File: config.mk
export PLATFORM = asap7
export DESIGN_NAME = tmr_sched
export DESIGN_NICKNAME = d
export VERILOG_FILES = /design/src/rtl/tmr_sched_pkg.sv /design/src/rtl/tmr_rr_arb.sv /design/src/rtl/tmr_sched.sv
export SDC_FILE = /design/constraint.sdc
export NUM_CORES = 1
export LEC_CHECK = 0
export ABC_AREA = 1
export BUFFER_PORTS_ARGS = -buffer_cell BUFx3_ASAP7_75t_R
export CELL_PAD_IN_SITES_DETAIL_PLACEMENT = 0
export CELL_PAD_IN_SITES_GLOBAL_PLACEMENT = 1
export CORE_MARGIN = 1.2
export CORE_UTILIZATION = 30
export CORNER = TC
export CTS_BUF_LIST = BUFx4_ASAP7_75t_R BUFx8_ASAP7_75t_R
export CTS_CLUSTER_DIAMETER = 15
export CTS_CLUSTER_SIZE = 12
export DETAILED_ROUTE_END_ITERATION = 8
export GPL_ROUTABILITY_DRIVEN = 0
export GPL_TIMING_DRIVEN = 0
export PLACE_DENSITY = 0.64
export SYNTH_ARGS = -nofsm -noshare
export SYNTH_HDL_FRONTEND = slang
export SYNTH_HIERARCHICAL = 1
export SYNTH_MINIMUM_KEEP_SIZE = 0
export SYNTH_SLANG_ARGS = --single-unit
File: constraint.sdc
# times in ps, capacitances in fF
create_clock -name clk_i -period 680 [get_ports clk_i]
set_input_delay 102 -clock clk_i [delete_from_list [all_inputs] [get_ports clk_i]]
set_output_delay 102 -clock clk_i [all_outputs]
set_load 0.5 [all_outputs]
File: src/rtl/tmr_sched_pkg.sv
// Shared types and limits for the timer-channel scheduler.
// Imported by tmr_rr_arb and tmr_sched.
package tmr_sched_pkg;

  localparam int TMR_SCHED_MAX_REQ   = 16;
  localparam int TMR_SCHED_CNT_WIDTH = 32;

  typedef enum logic [1:0] {
    IDLE = 2'd0,
    RUN  = 2'd1,
    DONE = 2'd2
  } state_t;

endpackage

File: src/rtl/tmr_rr_arb.sv
// Combinational round-robin arbiter: first set request at or above
// the pointer, wrapping; returns one-hot grant and encoded index.
module tmr_rr_arb
  import tmr_sched_pkg::*;
#(
  parameter int NUM_REQ   = 4,
  parameter int OWN_WIDTH = $clog2(NUM_REQ)
) (
  input  logic                 en_i,
  input  logic [NUM_REQ-1:0]   req_i,
  input  logic [OWN_WIDTH-1:0] ptr_i,
  output logic [NUM_REQ-1:0]   gnt_o,
  output logic [OWN_WIDTH-1:0] idx_o
);

  localparam logic [OWN_WIDTH:0] L_N = (OWN_WIDTH+1)'(NUM_REQ);

  logic [2*NUM_REQ-1:0] w_rot;
  logic [OWN_WIDTH:0]   w_sum;
  logic                 w_hit;

  // Rotate so bit 0 is the pointer position; first hit wins.
  assign w_rot = {req_i, req_i} >> ptr_i;

  always_comb begin
    gnt_o = '0;
    idx_o = '0;
    w_hit = 1'b0;
    w_sum = '0;
    for (int i = 0; i < NUM_REQ; i++) begin
      if (en_i && !w_hit && w_rot[i]) begin
        w_hit = 1'b1;
        w_sum = {1'b0, ptr_i} + (OWN_WIDTH+1)'(i);
        if (w_sum >= L_N) w_sum = w_sum - L_N;
        idx_o = w_sum[OWN_WIDTH-1:0];
        gnt_o[w_sum[OWN_WIDTH-1:0]] = 1'b1;
      end
    end
  end

endmodule

File: src/rtl/tmr_sched.sv
// Round-robin sharing of one down-counting timer among NUM_REQ clients.
// Optional abort support is enabled with TMR_SCHED_ABORT_EN.
module tmr_sched
  import tmr_sched_pkg::*;
#(
  parameter int NUM_REQ   = 4,
  parameter int CNT_WIDTH = TMR_SCHED_CNT_WIDTH,
  parameter int OWN_WIDTH = $clog2(NUM_REQ)
) (
  input  logic                         clk_i,
  input  logic                         rst_n_i,
  input  logic                         en_i,
  input  logic                         clr_i,
  input  logic                         tick_i,
  input  logic [NUM_REQ-1:0]           req_valid_i,
  output logic [NUM_REQ-1:0]           req_ready_o,
  input  logic [NUM_REQ*CNT_WIDTH-1:0] req_dly_i,
  output logic [NUM_REQ-1:0]           done_o,
  output logic                         busy_o,
  output logic [OWN_WIDTH-1:0]         owner_o,
  output logic [CNT_WIDTH-1:0]         cnt_o
`ifdef TMR_SCHED_ABORT_EN
  ,
  input  logic [NUM_REQ-1:0]           abort_i,
  output logic                         aborted_o
`endif
);

  localparam logic [OWN_WIDTH-1:0] L_LAST = OWN_WIDTH'(NUM_REQ - 1);
  localparam logic [CNT_WIDTH-1:0] L_ONE  = CNT_WIDTH'(1);

  state_t               r_state;
  logic [CNT_WIDTH-1:0] r_cnt;
  logic [OWN_WIDTH-1:0] r_owner;
  logic [OWN_WIDTH-1:0] r_ptr;

  logic                 w_arb_en;
  logic [NUM_REQ-1:0]   w_gnt;
  logic [OWN_WIDTH-1:0] w_idx;
  logic [CNT_WIDTH-1:0] w_dly;
  logic [NUM_REQ-1:0]   w_own_oh;
  logic                 w_kill;

  assign w_arb_en = en_i && !clr_i && (r_state == IDLE);

  tmr_rr_arb #(
    .NUM_REQ   (NUM_REQ),
    .OWN_WIDTH (OWN_WIDTH)
  ) u_arb (
    .en_i  (w_arb_en),
    .req_i (req_valid_i),
    .ptr_i (r_ptr),
    .gnt_o (w_gnt),
    .idx_o (w_idx)
  );

  assign w_dly    = req_dly_i[w_idx*CNT_WIDTH +: CNT_WIDTH];
  assign w_own_oh = NUM_REQ'(1) << r_owner;

`ifdef TMR_SCHED_ABORT_EN
  logic r_aborted;

  // Abort only counts for the owner of a live job; clear wins.
  assign w_kill = abort_i[r_owner] && (r_state != IDLE) && !clr_i;

  always_ff @(posedge clk_i) begin
    if (!rst_n_i) r_aborted <= 1'b0;
    else          r_aborted <= w_kill;
  end

  assign aborted_o = r_aborted;
`else
  assign w_kill = 1'b0;
`endif

  assign req_ready_o = w_gnt;
  assign busy_o      = (r_state != IDLE);
  assign owner_o     = r_owner;
  assign cnt_o       = r_cnt;
  assign done_o      = (r_state == DONE && !clr_i && !w_kill)
                     ? w_own_oh : '0;

  always_ff @(posedge clk_i) begin
    if (!rst_n_i) begin
      r_state <= IDLE;
      r_cnt   <= '0;
      r_owner <= '0;
      r_ptr   <= '0;
    end else if (clr_i || w_kill) begin
      r_state <= IDLE;
      r_cnt   <= '0;
    end else begin
      unique case (r_state)
        IDLE: begin
          if (|w_gnt) begin
            r_cnt   <= w_dly;
            r_owner <= w_idx;
            r_ptr   <= (w_idx == L_LAST) ? '0 : w_idx + 1'b1;
            r_state <= (w_dly == '0) ? DONE : RUN;
          end
        end
        RUN: begin
          if (en_i && tick_i && r_cnt != '0) begin
            r_cnt <= r_cnt - L_ONE;
            if (r_cnt == L_ONE) r_state <= DONE;
          end
        end
        DONE:    r_state <= IDLE;
        default: r_state <= IDLE;
      endcase
    end
  end

endmodule

# ---- Word-level counts from Yosys, hierarchy flattened
# Index checks and enable logic that the tools add are counted.
dict set report totals {
  regBits 38
  wordCells 107
  in_bits 137
}
dict set report classes {
  add_sub_neg 9
  reduce_logical 30
  shifts 3
  n_eq_ne 7
  muxes 37
  magnitude_cmp 12
  bitwise_logic 5
}
# operator n
set ops {}
lappend ops {{128-bit by 8-bit variable part select with 32-bit output} 1}
lappend ops {{32-bit 2-to-1 mux} 2}
lappend ops {{32-bit case mux with 2 select lines} 1}
lappend ops {{2-bit 2-to-1 mux} 17}
lappend ops {{32-bit by 1-bit equality test with 1-bit output, second input constant} 1}
lappend ops {{32-bit logical NOT} 1}
lappend ops {{32-bit nonzero test} 1}
lappend ops {{32-bit by 1-bit subtractor with 32-bit output, second input constant} 1}
lappend ops {{4-bit 2-to-1 mux} 5}
lappend ops {{1-bit logical AND} 16}
lappend ops {{2-bit by 3-bit less-than comparator with 1-bit output, second input constant} 4}
lappend ops {{4-bit bitwise OR} 3}
lappend ops {{3-bit greater-or-equal comparator, second input constant} 3}
lappend ops {{3-bit AND reduction} 3}
lappend ops {{1-bit demux with 2-bit select} 4}
lappend ops {{2-bit by 1-bit greater-or-equal comparator with 1-bit output, second input constant} 4}
lappend ops {{8-bit by 2-bit >> shifter with 4-bit output} 1}
lappend ops {{2-bit by 1-bit subtractor with 2-bit output, second input constant} 4}
lappend ops {{1-bit 2-to-1 mux} 7}
lappend ops {{2-bit by 2-bit adder with 3-bit output, second input constant} 2}
lappend ops {{2-bit equality test, second input constant} 2}
lappend ops {{1-bit logical NOT} 4}
lappend ops {{2-bit != test, second input constant} 2}
lappend ops {{2-bit case mux with 2 select lines} 1}
lappend ops {{other kinds (11)} 13}

# ---- Depth between registers and ports, before layout
dict set report depth {
  ltp_word 26
  ltp_mapped 24
  mapped_depth_nobuf 20
}

# ---- Hierarchy
# The synthesis kept the hierarchy.
# mod instances seq_area_each_um2 cells_per_inst area_per_inst_um2
set modules_own_cells {}
lappend modules_own_cells {tmr_sched 1 11.081 654 69.430}
lappend modules_own_cells {tmr_rr_arb 1 0.000 89 9.827}

# ---- Worst setup path after synthesis
# Ideal clock, no wire load.
dict set report synth_timing {
  kind {input to register}
  startpoint {input clr_i}
  endpoint {register r_state[0]}
  setup_slack_ps 133.2
  path_stages 20
  required_ps 658.6
  t_arrival_ps 525.4
  cell_sequence {INVx1 > AND4x1 > OAI21x1 > NOR2x2 > AND2x4 > NAND2x2 > NAND2x2 > BUFx2 > BUFx2 > BUFx3 > OAI21x1 > AOI21x1 > NOR2x1 > NAND2x1 > NOR2x1 > NAND2x1 > NOR2x1 > AOI21x1 > NAND2x1 > AOI21x1}
}
dict set report synth_between {
  elab_chain_cells 22
  word_cells_on_any_way 36
  cone_classes {1 x eq/ne; 1 x shift; 14 x mux; 3 x bitwise; 17 x reduce/logical}
}
# element line_no
set synth_lines {}
lappend synth_lines {{from (decl)} tmr_sched.sv:13} ;# input logic clr_i,
lappend synth_lines {{1-bit logical NOT *} tmr_sched.sv:44} ;# assign w_arb_en = en_i && !clr_i && (r_state == IDLE);
lappend synth_lines {{1-bit logical AND * (2 in a row)} tmr_sched.sv:44}
lappend synth_lines {{net w_arb_en} tmr_sched.sv:37} ;# logic w_arb_en;
lappend synth_lines {{1-bit logical AND} tmr_rr_arb.sv:31} ;# if (en_i && !w_hit && w_rot[i]) begin
lappend synth_lines {{1-bit 2-to-1 mux} tmr_rr_arb.sv:31}
lappend synth_lines {{1-bit logical NOT} tmr_rr_arb.sv:31}
lappend synth_lines {{1-bit logical AND (2 in a row)} tmr_rr_arb.sv:31}
lappend synth_lines {{1-bit 2-to-1 mux} tmr_rr_arb.sv:31}
lappend synth_lines {{(+5 left out)} n/a}
lappend synth_lines {{1-bit logical AND (2 in a row)} tmr_rr_arb.sv:31}
lappend synth_lines {{2-bit 2-to-1 mux *} tmr_rr_arb.sv:31}
lappend synth_lines {{net w_idx[1]} tmr_sched.sv:39} ;# logic [OWN_WIDTH-1:0] w_idx;
lappend synth_lines {{128-bit by 8-bit variable part select with 32-bit output *} tmr_sched.sv:57} ;# assign w_dly = req_dly_i[w_idx*CNT_WIDTH +: CNT_WIDTH];
lappend synth_lines {{32-bit logical NOT *} tmr_sched.sv:99} ;# r_state <= (w_dly == '0) ? DONE : RUN;
lappend synth_lines {{2-bit 2-to-1 mux *} tmr_sched.sv:99}
lappend synth_lines {{2-bit 2-to-1 mux *} tmr_sched.sv:95} ;# if (|w_gnt) begin
lappend synth_lines {{2-bit case mux with 2 select lines *} tmr_sched.sv:93} ;# unique case (r_state)
lappend synth_lines {{to (signal assigned)} tmr_sched.sv:99}
lappend synth_lines {{to (decl)} tmr_sched.sv:32} ;# state_t r_state;
# The timed path passes the listed nets; every way through them passes the cells marked *. The select of a mux whose other input is x is not followed.
# A chain may end at the register's enable or synchronous reset.

# ---- Worst setup path in the final report
dict set report layout_timing {
  startpoint {register r_state[1]}
  endpoint {register r_state[0]}
}
dict set report layout_between {
  elab_chain_cells 21
  word_cells_on_any_way 37
  cone_classes {4 x eq/ne; 1 x shift; 14 x mux; 3 x bitwise; 15 x reduce/logical}
}
# element line_no
set layout_lines {}
lappend layout_lines {{2-bit logical NOT *} tmr_sched.sv:44}
lappend layout_lines {{1-bit logical AND *} tmr_sched.sv:44}
lappend layout_lines {{net w_arb_en} tmr_sched.sv:37}
lappend layout_lines {{1-bit logical AND} tmr_rr_arb.sv:31}
lappend layout_lines {{1-bit 2-to-1 mux} tmr_rr_arb.sv:31}
lappend layout_lines {{1-bit logical NOT} tmr_rr_arb.sv:31}
lappend layout_lines {{1-bit logical AND (2 in a row)} tmr_rr_arb.sv:31}
lappend layout_lines {{1-bit 2-to-1 mux} tmr_rr_arb.sv:31}
lappend layout_lines {{(+5 left out)} n/a}
lappend layout_lines {{1-bit logical AND (2 in a row)} tmr_rr_arb.sv:31}
lappend layout_lines {{2-bit 2-to-1 mux *} tmr_rr_arb.sv:31}
lappend layout_lines {{net w_idx[1]} tmr_sched.sv:39}
lappend layout_lines {{128-bit by 8-bit variable part select with 32-bit output *} tmr_sched.sv:57}
lappend layout_lines {{32-bit logical NOT *} tmr_sched.sv:99}
lappend layout_lines {{2-bit 2-to-1 mux *} tmr_sched.sv:99}
lappend layout_lines {{2-bit 2-to-1 mux *} tmr_sched.sv:95}
lappend layout_lines {{2-bit case mux with 2 select lines *} tmr_sched.sv:93}
# Marked as above.

==> impl_metrics.toml <==
[status]
status = "completed"

[drt]
m2_length_um = 970
ant_nets = 0
drtIter0Drc = 69
wl_m4_um = 273
drc = 0
vias = 6731
first_pass_iters = 4
drt-total-wl_um = 2430
wl_per_cell_um = 2.31
route.m3.wl_um = 1050
viasPerCell = 6.42

[cells_and_area]
fin_nets = 1066
drive_above_1_share_pct = 32.4
mostFrequentLayoutCells = "188 x BUFx3, 155 x NAND2x1, 149 x NOR2x1"
mostFrequentLayoutCell = "BUFx3"
antenna_cells = 0
layout.cells.non_filler = 1048
syn2layout_area_growth_pct = 25.2

[clocking]
cts_made_buffers = 5
cts_tree = "built"
postCtsSetupRepairBufs = 0
hold_buffers = 0
cts-htree-levels = 2
clk_pin_slew_worst_paths_ps = 27
cts_resized = 0
clock_sinks = 38
cts_root_buf = "BUFx4"
ctsLongestPathBuffers = 2
clkLatencyLatePin_ps = 59

[worst_setup_path]
critical_path_required_ps = 728
cp-start-kind = "flop"
rr_startpoint = "r_state[1]"
worst_ep_arrival_time_ps = 650
crit_path_end_kind = "flop"
startpoint = "r_state[1]"
worstPathMaxFanout = 10
crit_type = "reg2reg"

[floorplanning]
design.die.area_um2 = 348
start_util_pct = 30.7
coreArea_um2 = 258
num_rows = 59
die_h_um = 18.7
dieWidth_um = 18.7
ioPinCount = 180

[synthesis]
syn_nets = 880
synth_cell_types = 32
synth_area_um2 = 79.3
synth-seq-cells = 38
yosys_warnings = 33
netlist_instances = 743
seq_area_frac_synth_pct = 14.0
synth.avg_cell_area_um2 = 0.107

[global_routing]
first_global_vias = 6384
grt_first_pass_wirelength_um = 3630
overflow = 0
grt_max_degree = 12
track_usage_pct = 8.42

[timing]
fin_tns_setup_ps = 0
tightestPinTransition_ps = 120
min_period_ps = 602
post-route-period-util_pct = 88.5
max_freq_mhz = 1660
drv_slew = 0
setup_violations = 0
relSlewSlack_pct = 62.6
final.setup_skew_ps = 5.21
hold_viol_final = 0
rsz0062_at_grt = "no"

[placement]
place_inst = 1040
dp_hpwl_um = 2070
io_buffer_count = 179

[pwr]
vdd_drop_max_mv = 4.58
power_density_nw_per_um2 = 12400
p_leak_nw = 86.8
total_power_mw = 1.23

[hold_path]
min_path_type = "in2reg"
min-delay-start = "rst_n_i"

[flow_run]
drv_cap = 0
==> routing by layer <==
layer | vias up | GRT usage [%]
M1 | 2761 | -
M2 | 3533 | 19.1
M3 | 336 | 15.3
M4 | 99 | 4.45
M5 | 2 | 2.64
M6 | 0 | 0
M7 | - | 0
==> where the power goes <==
group | total [mW] | switching, mW | internal (mW) | leakage [nW]
Sequential | 0.138 | 0.0257 | 0.112 | 8.41
Clock | 0.0451 | 0.0239 | 0.0212 | 1.01
Combinational | 1.05 | 0.647 | 0.399 | 77.4
Total | 1.23 | 0.697 | 0.533 | 86.8
==> state kept, by name, summed over array words and instances, names as in the netlist <==
name,count
owner_o,2
cnt_o,32
r_state,2
r_ptr,2
==> final timing paths <==
path / end / slack, ps / cells past startpoint
setup / recovery: r_state[0] / 78 / 20
hold / removal: r_ptr[1] / 58 / 3
setup reg to reg: r_state[0] / 78 / 20
hold reg to reg: r_ptr[1] / 68 / 2
==> cell usage after synthesis <==
library cell	number	share of area, %
BUFx2	25	2.3
INVx1	60	3.3
BUFx6f	3	0.55
OR4x1	1	0.13
BUFx3	9	0.99
XOR2x2	11	2.2
NAND2x2	6	1.1
AND3x1	11	1.2
OAI21x1	60	8.8
BUFx12f	1	0.33
AOI211x1	13	2.9
AND2x2	24	2.6
NOR2x2	7	1.3
AOI21x1	85	13
NAND3x1	15	3.0
AO22x1	3	0.50
INVx2	6	0.44
NOR2x1	149	16
NOR3x1	8	1.6
BUFx4f	2	0.29
AO32x1	2	0.29
NAND2x1	155	17
OR3x1	3	0.33
INVx11	1	0.24
AND4x1	3	0.39
DFFHQNx1	38	14
OA211x2	1	0.15
AND2x4	1	0.18
OA21x2	15	1.9
AO21x2	1	0.13
INVx3	1	0.092
AO21x1	23	2.5
==> stage by stage <==
stage	utilization, %	worst slack (ps)	area [um^2]	hold slack, ps
after floorplan	-	133	79.3	65.8
after global placement	38.1	53.4	98.4	68.1
after detailed placement	38.1	55.2	98.4	68.5
after CTS	38.4	79.9	99.2	57.5
after global routing	38.4	53.1	99.2	56.2
final	38.4	78.0	99.2	57.6
==> final cells by class <==
cell class                      count  area, um^2
Fill cell                        1426         159
Buffer                             40        3.54
Clock buffer                        7       0.787
Multi-Input combinational cell    597        61.4
Clock inverter                      1      0.0583
Sequential cell                    38        11.1
Tap cell                          118        3.44
Timing Repair Buffer              179        15.7
Inverter                           68        3.24
==> kinds of logic (layout without fill, tap and decap cells) <==
| kind of cell | Yosys count | after routing | synth area share (%) |
|---|---|---|---|
| simple gates | 383 | 383 | 45.5 |
| compound gates | 203 | 203 | 29.7 |
| buf+inv | 108 | 295 | 8.55 |
| flops | 38 | 38 | 14.0 |
| xor+xnor | 11 | 11 | 2.23 |
==> worst max-delay path: stages, from the launching register on <==
cell and delay (ps):
DFFHQNx1 67, BUFx2 42, AND4x1 57, OAI21x1 34, NOR2x2 44, AND2x4 35, NAND2x2 10, NAND2x2 11
BUFx2 21, BUFx2 42, BUFx3 49, OAI21x1 21, AOI21x1 17, NOR2x1 24, NAND2x1 19, NOR2x1 15
NAND2x1 13, NOR2x1 13, AOI21x1 20, NAND2x1 14, AOI21x1 13
No activity file was read; power rests on OpenSTA's default activity.
